### src/rtl/wts_adsr_envelope_multi_if.sv
// Bundle between the channel register file and the multi-channel ADSR envelope block.
// Rates, sustain levels and key pulses are packed per channel, channel k at index k.
interface wts_adsr_envelope_multi_if #(
  parameter int CH     = 5,
  parameter int ENV_W  = 9,
  parameter int RATE_W = 16
);
  logic                          active_i;
  logic [CH-1:0]                 key_on_i;
  logic [CH-1:0]                 key_release_i;
  logic [CH-1:0]                 key_off_i;
  logic [CH-1:0][RATE_W-1:0]     reg_ar_i;
  logic [CH-1:0][RATE_W-1:0]     reg_dr_i;
  logic [CH-1:0][RATE_W-1:0]     reg_sr_i;
  logic [CH-1:0][RATE_W-1:0]     reg_rr_i;
  logic [CH-1:0][ENV_W-2:0]      reg_sl_i;
  logic [CH-1:0][ENV_W-1:0]      envelope_o;
  logic                          busy_o;
  logic                          overrun_o;

  modport master (
    output active_i, key_on_i, key_release_i, key_off_i,
    output reg_ar_i, reg_dr_i, reg_sr_i, reg_rr_i, reg_sl_i,
    input  envelope_o, busy_o, overrun_o
  );

  modport slave (
    input  active_i, key_on_i, key_release_i, key_off_i,
    input  reg_ar_i, reg_dr_i, reg_sr_i, reg_rr_i, reg_sl_i,
    output envelope_o, busy_o, overrun_o
  );
endinterface

### src/rtl/wts_adsr_envelope_multi.sv
// Time-multiplexed ADSR envelope generator: one shared update datapath sweeps all
// channels, one channel per clk, each time an `active` pulse arrives.
module wts_adsr_envelope_multi #(
  parameter int CH     = 5,
  parameter int ENV_W  = 9,
  parameter int RATE_W = 16
) (
  input  logic                          clk_i,
  input  logic                          reset_i,
  wts_adsr_envelope_multi_if.slave      bus
);

  localparam int                IDX_W   = (CH > 1) ? $clog2(CH) : 1;
  localparam logic [ENV_W-1:0]  ENV_MAX = {1'b1, {(ENV_W-1){1'b0}}};
  localparam logic [IDX_W-1:0]  LAST    = IDX_W'(CH - 1);

  typedef enum logic [2:0] {
    S_IDLE,
    S_ATTACK,
    S_DECAY,
    S_SUSTAIN,
    S_RELEASE
  } env_state_e;

  // per-channel storage
  env_state_e                state_q [CH];
  env_state_e                state_d [CH];
  logic [CH-1:0][ENV_W-1:0]  env_q,  env_d;
  logic [CH-1:0][RATE_W-1:0] cnt_q,  cnt_d;
  logic [CH-1:0]             pon_q,  pon_d;
  logic [CH-1:0]             prel_q, prel_d;
  logic [CH-1:0]             poff_q, poff_d;

  // sweep control
  logic                      busy_q, busy_d;
  logic                      ovr_q,  ovr_d;
  logic [IDX_W-1:0]          idx_q,  idx_d;

  // shared slot datapath
  env_state_e                cur_st, nxt_st;
  logic [ENV_W-1:0]          cur_env, nxt_env, env_dn, sl;
  logic [RATE_W-1:0]         cur_cnt, nxt_cnt, rate, ar, dr, sr, rr;
  logic                      ev_on, ev_rel, ev_off, step;

  always_comb begin : slot_mux
    cur_st  = state_q[idx_q];
    cur_env = env_q[idx_q];
    cur_cnt = cnt_q[idx_q];
    ar      = bus.reg_ar_i[idx_q];
    dr      = bus.reg_dr_i[idx_q];
    sr      = bus.reg_sr_i[idx_q];
    rr      = bus.reg_rr_i[idx_q];
    sl      = {1'b0, bus.reg_sl_i[idx_q]};
    // a pulse landing on the slot edge is folded in here and its pend bit is dropped
    ev_off  = poff_q[idx_q] | bus.key_off_i[idx_q];
    ev_on   = pon_q[idx_q]  | bus.key_on_i[idx_q];
    ev_rel  = prel_q[idx_q] | bus.key_release_i[idx_q];
    env_dn  = (cur_env == '0) ? '0 : cur_env - ENV_W'(1);
    unique case (cur_st)
      S_ATTACK:  rate = ar;
      S_DECAY:   rate = dr;
      S_SUSTAIN: rate = sr;
      S_RELEASE: rate = rr;
      default:   rate = '0;
    endcase
  end

  always_comb begin : slot_update
    nxt_st  = cur_st;
    nxt_env = cur_env;
    nxt_cnt = cur_cnt;
    step    = 1'b0;
    if (ev_off) begin
      nxt_st  = S_IDLE;
      nxt_env = '0;
      nxt_cnt = '0;
    end else if (ev_on) begin
      nxt_cnt = '0;
      if (ar == '0) begin
        nxt_env = ENV_MAX;
        nxt_st  = S_DECAY;
      end else begin
        nxt_st  = S_ATTACK;
      end
    end else if (ev_rel && cur_st != S_IDLE && cur_st != S_RELEASE) begin
      nxt_st  = S_RELEASE;
      nxt_cnt = '0;
    end else if (cur_st == S_DECAY && (dr == '0 || cur_env <= sl)) begin
      nxt_env = (dr == '0) ? sl : cur_env;
      nxt_st  = S_SUSTAIN;
      nxt_cnt = '0;
    end else if (rate != '0) begin
      if (({1'b0, cur_cnt} + (RATE_W+1)'(1)) >= {1'b0, rate}) begin
        nxt_cnt = '0;
        step    = 1'b1;
      end else begin
        nxt_cnt = cur_cnt + RATE_W'(1);
      end
    end

    if (step) begin
      unique case (cur_st)
        S_ATTACK: begin
          if (cur_env >= ENV_MAX - ENV_W'(1)) begin
            nxt_env = ENV_MAX;
            nxt_st  = S_DECAY;
          end else begin
            nxt_env = cur_env + ENV_W'(1);
          end
        end
        S_DECAY: begin
          nxt_env = env_dn;
          if (env_dn <= sl) nxt_st = S_SUSTAIN;
        end
        S_SUSTAIN: nxt_env = env_dn;
        S_RELEASE: begin
          nxt_env = env_dn;
          if (env_dn == '0) nxt_st = S_IDLE;
        end
        default: ;
      endcase
    end
  end

  always_comb begin : next_state
    state_d = state_q;
    env_d   = env_q;
    cnt_d   = cnt_q;
    pon_d   = pon_q  | bus.key_on_i;
    prel_d  = prel_q | bus.key_release_i;
    poff_d  = poff_q | bus.key_off_i;
    busy_d  = busy_q;
    idx_d   = idx_q;
    ovr_d   = ovr_q;
    if (busy_q) begin
      state_d[idx_q] = nxt_st;
      env_d[idx_q]   = nxt_env;
      cnt_d[idx_q]   = nxt_cnt;
      pon_d[idx_q]   = 1'b0;
      prel_d[idx_q]  = 1'b0;
      poff_d[idx_q]  = 1'b0;
      if (idx_q == LAST) begin
        busy_d = 1'b0;
        idx_d  = '0;
      end else begin
        idx_d  = idx_q + IDX_W'(1);
      end
      if (bus.active_i) ovr_d = 1'b1;
    end else if (bus.active_i) begin
      busy_d = 1'b1;
      idx_d  = '0;
    end
  end

  always_ff @(posedge clk_i) begin
    if (reset_i) begin
      for (int k = 0; k < CH; k++) state_q[k] <= S_IDLE;
      env_q  <= '0;
      cnt_q  <= '0;
      pon_q  <= '0;
      prel_q <= '0;
      poff_q <= '0;
      busy_q <= 1'b0;
      ovr_q  <= 1'b0;
      idx_q  <= '0;
    end else begin
      state_q <= state_d;
      env_q   <= env_d;
      cnt_q   <= cnt_d;
      pon_q   <= pon_d;
      prel_q  <= prel_d;
      poff_q  <= poff_d;
      busy_q  <= busy_d;
      ovr_q   <= ovr_d;
      idx_q   <= idx_d;
    end
  end

  assign bus.envelope_o = env_q;
  assign bus.busy_o     = busy_q;
  assign bus.overrun_o  = ovr_q;

endmodule

### src/flat_wrapper.sv
// flat-port wrapper written by rule: the top's interface ports become plain ports
module wts_adsr_envelope_multi_flat 
#(
  parameter int CH     = 5,
  parameter int ENV_W  = 9,
  parameter int RATE_W = 16
)
  (clk_i, reset_i, bus_active_i, bus_key_on_i, bus_key_release_i, bus_key_off_i, bus_reg_ar_i, bus_reg_dr_i, bus_reg_sr_i, bus_reg_rr_i, bus_reg_sl_i, bus_envelope_o, bus_busy_o, bus_overrun_o);
  wts_adsr_envelope_multi_if #(.CH(CH), .ENV_W(ENV_W), .RATE_W(RATE_W)) bus_i ();
  input  logic clk_i;
  input  logic reset_i;
  input wire logic [$bits(bus_i.active_i)-1:0] bus_active_i;
  input wire logic [$bits(bus_i.key_on_i)-1:0] bus_key_on_i;
  input wire logic [$bits(bus_i.key_release_i)-1:0] bus_key_release_i;
  input wire logic [$bits(bus_i.key_off_i)-1:0] bus_key_off_i;
  input wire logic [$bits(bus_i.reg_ar_i)-1:0] bus_reg_ar_i;
  input wire logic [$bits(bus_i.reg_dr_i)-1:0] bus_reg_dr_i;
  input wire logic [$bits(bus_i.reg_sr_i)-1:0] bus_reg_sr_i;
  input wire logic [$bits(bus_i.reg_rr_i)-1:0] bus_reg_rr_i;
  input wire logic [$bits(bus_i.reg_sl_i)-1:0] bus_reg_sl_i;
  output wire logic [$bits(bus_i.envelope_o)-1:0] bus_envelope_o;
  output wire logic [$bits(bus_i.busy_o)-1:0] bus_busy_o;
  output wire logic [$bits(bus_i.overrun_o)-1:0] bus_overrun_o;
  assign bus_i.active_i = bus_active_i;
  assign bus_i.key_on_i = bus_key_on_i;
  assign bus_i.key_release_i = bus_key_release_i;
  assign bus_i.key_off_i = bus_key_off_i;
  assign bus_i.reg_ar_i = bus_reg_ar_i;
  assign bus_i.reg_dr_i = bus_reg_dr_i;
  assign bus_i.reg_sr_i = bus_reg_sr_i;
  assign bus_i.reg_rr_i = bus_reg_rr_i;
  assign bus_i.reg_sl_i = bus_reg_sl_i;
  assign bus_envelope_o = bus_i.envelope_o;
  assign bus_busy_o = bus_i.busy_o;
  assign bus_overrun_o = bus_i.overrun_o;
  wts_adsr_envelope_multi #(.CH(CH), .ENV_W(ENV_W), .RATE_W(RATE_W)) u_core (.clk_i(clk_i), .reset_i(reset_i), .bus(bus_i));
endmodule
### config.mk
export PLATFORM = asap7
export DESIGN_NAME = wts_adsr_envelope_multi_flat
export DESIGN_NICKNAME = d
export VERILOG_FILES = /design/src/rtl/wts_adsr_envelope_multi_if.sv /design/src/rtl/wts_adsr_envelope_multi.sv /design/src/flat_wrapper.sv
export SDC_FILE = /design/constraint.sdc
export NUM_CORES = 1
export LEC_CHECK = 0
export BUFFER_PORTS_ARGS = -buffer_cell BUFx4_ASAP7_75t_R
export CORE_MARGIN = 3
export CORE_UTILIZATION = 30
export CORNER = WC
export CTS_CLUSTER_DIAMETER = 25
export DETAILED_ROUTE_END_ITERATION = 8
export SLEW_MARGIN = 5
export SYNTH_ARGS = -nofsm -noshare
export SYNTH_HDL_FRONTEND = slang
export SYNTH_SLANG_ARGS = --single-unit
export TNS_END_PERCENT = 10
### constraint.sdc
# times in ps, capacitances in fF
create_clock -name clk_i -period 975 [get_ports clk_i]
set_clock_uncertainty 20 [all_clocks]
set_input_delay 48.75 -clock clk_i [delete_from_list [all_inputs] [get_ports clk_i]]
set_output_delay 48.75 -clock clk_i [all_outputs]
set_load 0.5 [all_outputs]
==> results of run 1 <==
sequential cells by signal, indices dropped and copies added (netlist names):
name,cells
u_core.idx_q,3
u_core.cnt_q,80
u_core.bus.envelope_o,45
u_core.poff_q,5
u_core.pon_q,5
u_core.bus.busy_o,1
u_core.state_q,15
u_core.prel_q,5
u_core.bus.overrun_o,1
stage by stage:
| step | cell area (um2) | utilization [%] |
|---|---|---|
| final | 282 | 38.8 |
| after global routing | 282 | 38.8 |
| after CTS | 280 | 38.5 |
| after detailed placement | 271 | 37.3 |
| after global placement | 271 | 37.3 |
| after floorplan | 223 | - |
worst max path at each step:
stage | from | to | slack, ps
global route | u_core.idx_q[1] | u_core.bus.envelope_o[29] | -3
detailed placement | u_core.idx_q[2] | u_core.state_q[0] | 15
global placement | u_core.idx_q[2] | u_core.state_q[3] | 18
floorplan | u_core.idx_q[2] | u_core.state_q[4] | 42
finish | u_core.idx_q[1] | u_core.bus.envelope_o[29] | 8
CTS | u_core.idx_q[2] | u_core.bus.envelope_o[20] | 4
area by class of cell:
cell class | count | area share [%]
clock buffer | 26 | 2.40
clock inverter | 5 | 0.160
inverter | 295 | 4.72
multi-input combinational | 1321 | 51.6
sequential | 160 | 16.6
tap | 248 | 2.57
timing repair buffer | 625 | 22.0
kinds of logic (layout without fill, tap and decap cells):
kind of cell               Yosys count  count (layout)
AOI/OAI and AO/OA                  696             696
xor gates and xnor gates            35              35
adders and majority gates            4               4
buffers and inverters              520             951
DFF                                160             160
and+or+nand+nor                    586             586
synth_stat cells, types with 3 or more instances:
cell        n
AND2x2    123
AND3x1     63
AND4x1     21
AND5x1      9
AO211x2    17
AO21x1    115
AO221x1    13
AO22x1     35
AO22x2     10
AO31x2      4
AO32x1     83
AOI211x1    8
AOI21x1    35
AOI221x1    3
AOI22x1    11
BUFx2     186
BUFx3      23
BUFx4f      9
BUFx6f      5
DFFHQNx1  160
INVx1     292
MAJx2       4
NAND2x1   175
NAND3x1     6
NOR2x1     67
NOR3x1      7
OA211x2   156
OA21x2     70
OA22x2     10
OA31x2      4
OA33x2     20
OAI21x1    19
OAI22x1    78
OR2x2      24
OR3x1      64
OR4x1      21
OR5x1       4
XNOR2x2    18
XOR2x2     14
worst max-delay path: stages, from the launching register on:
cell      delay, ps
DFFHQNx3        131
BUFx2            54
INVx6            33
NAND2x1          32
OA33x2           72
AOI22x1          44
BUFx2            44
AND4x1           46
XOR2x2           46
MAJx2            47
OR4x1            57
OA211x2          56
AOI211x1         29
BUFx6f           42
BUFx2            38
OA211x2          42
AOI21x1          17
BUFx6f           37
OAI22x1          23
timing repair:
action                                  CTS  global route
hold buffers                             24             0
endpoints found under the hold margin    19             0
resized for setup                         0            26
setup buffers                             0             8
endpoints found under the setup margin    0           125
report_power, final:
group,switching [mW],internal [mW]
Combinational,0.0952,0.104
Clock,0.0655,0.116
Sequential,0.000997,0.156
per-layer routing:
metal | track usage [%] | up-vias | wire length [um]
M3 | 16.4 | 1832 | 3820
M7 | 0 | - | 0
M6 | 0 | 0 | 4
M2 | 21.6 | 11700 | 3460
M5 | 4.71 | 4 | 742
M1 | - | 7895 | -
M4 | 4.27 | 336 | 1260
==> flow_summary.yaml, run 1 <==
routing:
  antenna_left: 0
  drt_iter0_markers: 630
  wl_per_cell_um: 3.47
  wl_um: 9290
  drc: 0
  routed_via_density: 8.12
  num_vias: 21800
  drtPass1Iterations: 4
final_layout:
  layout.nets: 2798
  fill_cells: 3609
  drive_gt1_share_pct: 47.4
  ff_latch_area_um2: 46.7
  final_common_cell: "BUFx4"
  n_antenna_cell: 0
  layoutNonFillerInstCount: 2680
  area_delta_synth_final_pct: 26.6
  multiInputGateArea_um2: 145
  most-common-layout-cells: "BUFx4, INVx1, NAND2x1, DFFHQNx1, OA211x2"
power_and_ir_drop:
  p_leak_nw: 3940
  finalPower_mw: 0.541
  power.density_mw_per_mm2: 1920
  peakVddDrop_mv: 1.19
place:
  gp_congestion: 0.614
  io_buffers: 424
  dp.cells: 2616
  pre_cts_slack_ps: 15.4
  dp_hpwl_um: 7630
cts:
  cts_sinks: 160
  cts_buffers: 17
  clk_latency_ps: 116
  htreeDepth: 4
  cts_tree: "done"
  cts_root_buffer: "BUFx8"
  clockBufferDepth: 2
  clkTransAtPathRegs_ps: 20
synthesis:
  ys.flop_type: "DFFHQNx1"
  synth_xor_area_share_pct: 2.54
  yosysSeqAreaShare_pct: 21.0
  synth_top_area_share_pct: 21.0
  synth_cells: 2001
  synth_fa_ha_area_share_pct: 0.236
  synth_compound_area_share_pct: 38.4
  synthArstFlopShare_pct: 0
  synth_area_per_cell_um2: 0.111
  synthTopCellsByArea: "DFFHQNx1, OA211x2, NAND2x1"
  ys_warn_count: 1
  synth-simple-area-share_pct: 24.0
  synth_fp_nets: 2379
  ys_seq_elements: 160
  synth_comb_area_leader: "compound AO/OA/AOI/OAI gates"
  synth_top_area_cell: "DFFHQNx1"
  mappedNetlistArea_um2: 223
  synth_cell_type_count: 49
timing:
  finalHoldViolCount: 0
  period_share_pct: 99.1
  period_minus_slack_ps: 967
  finalSetupViolations: 0
  final_max_slew_viol_count: 0
  final.hold.worst_slack_ps: 9.35
  maxSlewHeadroom_pct: 24.2
  clock.fmax_mhz: 1030
  fin_tns_setup_ps: 0
  setup_slack_ps: 8.46
  worst_slew_pin_slew_ps: 242
  rsz0062_at_grt: "true"
die:
  die_height_um: 33.2
  num_io_pins: 425
  die_w_um: 33.2
  start_util_pct: 30.7
  dieArea_mm2: 0.00110
  coreArea_um2: 726
  std_cell_rows: 99
grt:
  grt_pass1_wl_um: 12800
  grt_overflow_total: 0
  grt_start_max_net_pins: 56
  grt_usage_pct: 9.54
  first_global_vias: 18900
critical_path:
  start_kind: "register"
  r2r_cells: 18
  end_kind: "register"
  reg2reg_slack_ps: 8
  crit_required_ps: 1036
  r2r_end: "u_core.bus.envelope_o[29]"
  path_class: "reg -> reg"
  r2r-start: "u_core.idx_q[1]"
  crit_arrival_ps: 1028
  crit_fanout: 19
worst_hold_path:
  min-delay-start: "bus_key_release_i[0]"
  whs_endpoint: "u_core.prel_q[0]"
  holdPathStages: 5
  hold_class: "in -> reg"
run:
  drv_cap: 0
status:
  outcome: "completed"
No activity file was read; power rests on OpenSTA's default activity.
==> run 2, diff against run 1 <==
--- a/config.mk
+++ b/config.mk
@@ -5,9 +5,10 @@
 export SDC_FILE = /design/constraint.sdc
 export NUM_CORES = 1
 export LEC_CHECK = 0
+export ABC_AREA = 1
 export BUFFER_PORTS_ARGS = -buffer_cell BUFx4_ASAP7_75t_R
 export CORE_MARGIN = 3
-export CORE_UTILIZATION = 30
+export CORE_UTILIZATION = 40
 export CORNER = WC
 export CTS_CLUSTER_DIAMETER = 25
 export DETAILED_ROUTE_END_ITERATION = 8
==> flow_summary.yaml, run 2 <==
status:
  outcome: "completed"
final_layout:
  n_antenna_cell: 0
  layout.nets: 3010
  ff_latch_area_um2: 46.7
  drive_gt1_share_pct: 35.9
  largest_reg_flops: 80
  multiInputGateArea_um2: 158
  largest-register: "u_core.cnt_q"
  final_common_cell: "BUFx4"
  area_delta_synth_final_pct: 33.1
  layoutNonFillerInstCount: 2819
  most-common-layout-cells: "BUFx4, NAND2x1, INVx1, NOR2x1, BUFx2"
  fill_cells: 3070
critical_path:
  cpPeakStageDelay_ps: 131
  crit_required_ps: 1041
  crit_family: "simple AND/OR/NAND/NOR gates"
  critPathBufInv: 6
  start_kind: "register"
  r2r-start: "u_core.idx_q[0]"
  r2r_end: "u_core.bus.envelope_o[23]"
  worstPathCellList: "INVx2 -> BUFx6f -> NOR2x1 -> BUFx5 -> BUFx2 -> AOI22x1 -> NAND2x1 -> AOI22x1 -> AND4x1 -> NAND2x1 -> NOR2x1 -> AOI21x1 -> AOI21x1 -> INVx1 -> NAND2x1 -> NOR2x1 -> NAND2x2 -> BUFx6f -> NOR2x1 -> AO21x2 -> AOI21x1"
  crit_slowest_cell: "DFFHQNx3"
  crit_arrival_ps: 1014
  timing.critical_path.mode_cell: "NOR2x1"
  r2r_cells: 21
  crit_start: "u_core.idx_q[0]"
  cp_num_cells: 21
  path_class: "reg -> reg"
  crit_end: "u_core.bus.envelope_o[23]"
  end_kind: "register"
  crit_fanout: 15
  reg2reg_slack_ps: 27
synthesis:
  yosysMostFrequentCell: "NAND2x1"
  synth_area_per_cell_um2: 0.114
  synthTopCellsByArea: "DFFHQNx1, NAND2x1, NOR2x1"
  yosysSeqAreaShare_pct: 20.6
  synth_cells: 1975
  synth_top_area_cell: "DFFHQNx1"
  ys.flop_type: "DFFHQNx1"
  ys_warn_count: 1
  synth_cell_type_count: 38
  synth_fp_nets: 2353
  synth_top_area_share_pct: 20.6
  synth_commonest_cells: "NAND2x1, INVx1, NOR2x1, DFFHQNx1, AOI21x1"
  ys_seq_elements: 160
  synthArstFlopShare_pct: 0
  mappedNetlistArea_um2: 226
cts:
  clockBufferDepth: 2
  clk_latency_ps: 117
  cts_tree: "done"
  clkTransAtPathRegs_ps: 20
  htreeDepth: 4
  cts_buffers: 17
  cts_sinks: 160
  cts_root_buffer: "BUFx8"
timing:
  clock.fmax_mhz: 1050
  period_minus_slack_ps: 948
  finalSetupViolations: 0
  rsz0062_at_grt: "true"
  final_max_slew_viol_count: 0
  period_share_pct: 97.2
  maxSlewHeadroom_pct: 6.10
  finalHoldViolCount: 0
  worst_slew_pin_slew_ps: 300
  setup_slack_ps: 27.1
grt:
  grt_pass1_wl_um: 11900
  first_global_vias: 18700
  grt_usage_pct: 10.9
  grt_overflow_total: 0
  grt_start_max_net_pins: 68
die:
  coreArea_um2: 557
  start_util_pct: 40.6
  die_height_um: 29.8
  std_cell_rows: 87
  num_io_pins: 425
  dieArea_um2: 886
  die_w_um: 29.8
routing:
  antenna_left: 0
  drt_iter0_markers: 229
  drc: 0
  routed_via_density: 7.45
  num_vias: 21000
  wl_um: 8340
  wl_per_cell_um: 2.96
  drtPass1Iterations: 4
power_and_ir_drop:
  power.density_mw_per_mm2: 1980
  peakVddDrop_mv: 1.29
  finalPower_mw: 0.595
  p_leak_nw: 4130
place:
  io_buffers: 424
  gp_congestion: 0.628
  dp_hpwl_um: 7000
  dp.cells: 2757
  pre_cts_slack_ps: 19.2
worst_hold_path:
  hold_class: "in -> reg"
run:
  drv_cap: 0
-- run 2: cell types whose count changed in the layout (fill, tap and decap cells not counted), moves of 50 or more --
cell and delta:
BUFx2 +104, AND2x2 -59, AOI21x1 +117, OA21x2 -50, NOR2x1 +186, AOI22x1 +115, AO32x1 -75, OR3x1 -56
OAI21x1 +109, OA211x2 -147, NAND2x1 +89
-- run 2: how the worst min path moves through the flow --
stage | startpoint | endpoint | slack [ps] | cells past startpoint
finish | bus_key_on_i[1] | u_core.pon_q[1] | 10 | 5
global route | bus_key_on_i[2] | u_core.pon_q[2] | 8 | 5
CTS | bus_key_release_i[2] | u_core.prel_q[2] | 9 | 5
detailed placement | u_core.cnt_q[23] | u_core.cnt_q[23] | 57 | 1
global placement | u_core.cnt_q[56] | u_core.cnt_q[56] | 56 | 1
floorplan | bus_key_off_i[0] | u_core.poff_q[0] | 46 | 1
-- run 2: final cells by class --
class	instances	share of cell area, %
clock buffers	23	2.12
clock inverters	9	0.281
inverters	261	3.85
multi-input cells	1436	52.7
flip-flops and latches	160	15.5
well taps	174	1.69
repair buffers	756	23.9
-- run 2: per-layer routing --
layer	up-vias	wire length (um)	track usage, %
M1	8016	-	-
M2	11400	3320	25.0
M3	1332	3490	19.4
M4	254	1080	5.03
M5	8	464	3.85
M6	0	0	0
M7	-	0	0
-- run 2: power breakdown --
group	internal [mW]	leakage, nW	switching, mW
combinational	0.116	3560	0.133
clock	0.112	151	0.0687
sequential	0.159	414	0.00242
-- run 2: worst min-delay path, stage by stage --
cell,delay [ps]
BUFx2,23
BUFx4,37
INVx1,13
NAND2x1,15
AND2x2,31
-- run 2: metrics by stage --
| stage | util, % | hold WS (ps) | cell area [um2] | TNS [ps] |
|---|---|---|---|---|
| final | 54.0 | 10.4 | 301 | 0 |
| after global routing | 54.0 | 8.46 | 301 | -12.9 |
| after CTS | 53.8 | 9.35 | 300 | 0 |
| after detailed placement | 52.2 | 57.5 | 291 | 0 |
| after global placement | 52.2 | 56.1 | 291 | 0 |
| after floorplan | - | 46.0 | 226 | 0 |
-- run 2: cells by family (layout without fill, tap and decap cells) --
| group | count (synthesis) | in the layout | share of synthesized area, % |
|---|---|---|---|
| fa+ha+maj | 1 | 1 | 0.0581 |
| xor+xnor | 21 | 21 | 1.49 |
| buf+inv | 379 | 1049 | 9.36 |
| simple gates | 699 | 699 | 29.3 |
| flops | 160 | 160 | 20.6 |
| compound gates | 715 | 715 | 39.1 |
-- run 2: timing repair --
action                                  CTS  global route
hold endpoints to repair                 17             0
resized for setup                         0            13
hold buffers                             22             0
setup buffers                             0             8
endpoints found under the setup margin    0           122
==> run 3, diff against run 2 <==
--- a/config.mk
+++ b/config.mk
@@ -7,7 +7,7 @@
 export LEC_CHECK = 0
 export ABC_AREA = 1
 export BUFFER_PORTS_ARGS = -buffer_cell BUFx4_ASAP7_75t_R
-export CORE_MARGIN = 3
+export CORE_MARGIN = 1
 export CORE_UTILIZATION = 40
 export CORNER = WC
 export CTS_CLUSTER_DIAMETER = 25
==> flow_summary.yaml, run 3 (synthesized netlist as in run 2, its figures left out) <==
status:
  outcome: "completed"
final_layout:
  fill_cells: 3003
  layout.nets: 2962
  n_antenna_cell: 0
  final_common_cell: "BUFx4"
  layoutNonFillerInstCount: 2771
  drive_gt1_share_pct: 34.9
  area_delta_synth_final_pct: 31.7
  largest-register: "u_core.cnt_q"
  most-common-layout-cells: "BUFx4, NAND2x1, INVx1, NOR2x1, BUFx2"
  largest_reg_flops: 80
routing:
  routed_via_density: 7.59
  num_vias: 21000
  wl_um: 7670
  antenna_left: 0
  drc: 0
  drtPass1Iterations: 4
  wl_per_cell_um: 2.77
  drt_iter0_markers: 251
place:
  gp_congestion: 0.615
  io_buffers: 424
  dp.cells: 2711
  dp_hpwl_um: 6240
timing:
  period_share_pct: 97.5
  finalHoldViolCount: 0
  worst_slew_pin_slew_ps: 312
  maxSlewHeadroom_pct: 2.56
  final_max_slew_viol_count: 0
  finalSetupViolations: 0
  period_minus_slack_ps: 951
  clock.fmax_mhz: 1050
die:
  std_cell_rows: 87
  dieArea_um2: 664
  start_util_pct: 40.6
  die_height_um: 25.8
  coreArea_um2: 557
  die_w_um: 25.8
  num_io_pins: 425
power_and_ir_drop:
  peakVddDrop_mv: 1.15
  p_leak_nw: 4040
  finalPower_mw: 0.609
  power.density_mw_per_mm2: 2050
grt:
  grt_usage_pct: 13.5
  first_global_vias: 18600
  grt_pass1_wl_um: 11200
  grt_start_max_net_pins: 68
  grt_overflow_total: 0
cts:
  cts_root_buffer: "BUFx8"
  htreeDepth: 4
  clockBufferDepth: 2
  clkTransAtPathRegs_ps: 20
  cts_buffers: 17
  cts_sinks: 160
  clk_latency_ps: 116
  cts_tree: "done"
critical_path:
  crit_fanout: 67
  crit_arrival_ps: 1017
  critPathBufInv: 3
  end_kind: "register"
  crit_required_ps: 1042
  crit_family: "simple AND/OR/NAND/NOR gates"
  cpPeakStageDelay_ps: 126
  start_kind: "register"
  path_class: "reg -> reg"
  worstPathCellList: "NAND2x2 -> NOR2x2 -> BUFx6f -> AND2x2 -> AOI21x1 -> NOR3x1 -> NOR2x1 -> NAND3x1 -> NAND2x1 -> NOR2x1 -> NAND2x1 -> NAND2x1 -> AOI21x1 -> OAI21x1 -> BUFx6f -> NAND2x2 -> BUFx6f -> NOR2x1 -> AO21x2 -> AOI21x1"
  crit_slowest_cell: "DFFHQNx3"
worst_hold_path:
  hold_class: "in -> reg"
run:
  drv_cap: 0
[run 3: cell count changes in the layout (fill, tap and decap cells not counted), moves of 2 or more]
cell / previous run / this run
BUFx2: 244 / 202
BUFx6f: 46 / 37
BUFx3: 35 / 42
BUFx5: 6 / 1
BUFx24: 1 / 3
NAND2x1: 263 / 261
NAND2x2: 11 / 13
[run 3: routing by layer]
layer	global-route usage [%]	wire length, um
M2	32.6	3060
M3	26.2	3530
M4	4.12	839
M5	2.94	243
M6	0	0
M7	0	0
[run 3: cell type report]
type / count / area, um2 / area share [%]
tap: 174 / 5.07 / 1.70
timing repair buffer: 708 / 67.7 / 22.7
clock buffer: 25 / 7.33 / 2.46
clock inverter: 7 / 0.656 / 0.220
inverter: 261 / 11.6 / 3.90
sequential: 160 / 46.7 / 15.7
multi-input combinational: 1436 / 159 / 53.3
[run 3: path summary, 6_finish.rpt]
kind	startpoint	endpoint	cells after the start	slack [ps]
min	bus_key_release_i[2]	u_core.prel_q[2]	5	11
max	u_core.idx_q[0]	u_core.bus.envelope_o[13]	20	24
max reg2reg	u_core.idx_q[0]	u_core.bus.envelope_o[13]	20	24
min reg2reg	u_core.cnt_q[72]	u_core.cnt_q[72]	1	57
[run 3: tightest hold or removal path: stages]
cell and delay (ps):
BUFx2 23, BUFx4 37, INVx1 13, NAND2x1 14, AND2x2 31
[run 3: power breakdown]
group	internal, mW	switching, mW
combinational	0.113	0.134
sequential	0.159	0.00240
clock	0.129	0.0680
[run 3: metrics by stage]
stage          hold WS [ps]  util [%]  cell area, um2  TNS (ps)  worst slack (ps)
2_1_floorplan          46.0         -             226         0              39.1
3_3_place_gp           56.2      51.5             287         0              22.9
3_5_place_dp           56.9      51.5             287         0              17.5
4_1_cts                7.30      53.3             297         0              10.8
5_1_grt                8.93      53.5             298     -19.8             -2.19
6_report               10.8      53.5             298         0              24.3
[run 3: timing repair]
item / 4_1_cts / 5_1_grt
hold endpoints to repair: 17 / 0
hold buffers: 22 / 0
setup buffers: 0 / 6
setup endpoints to repair: 0 / 139
gates resized for setup: 0 / 19
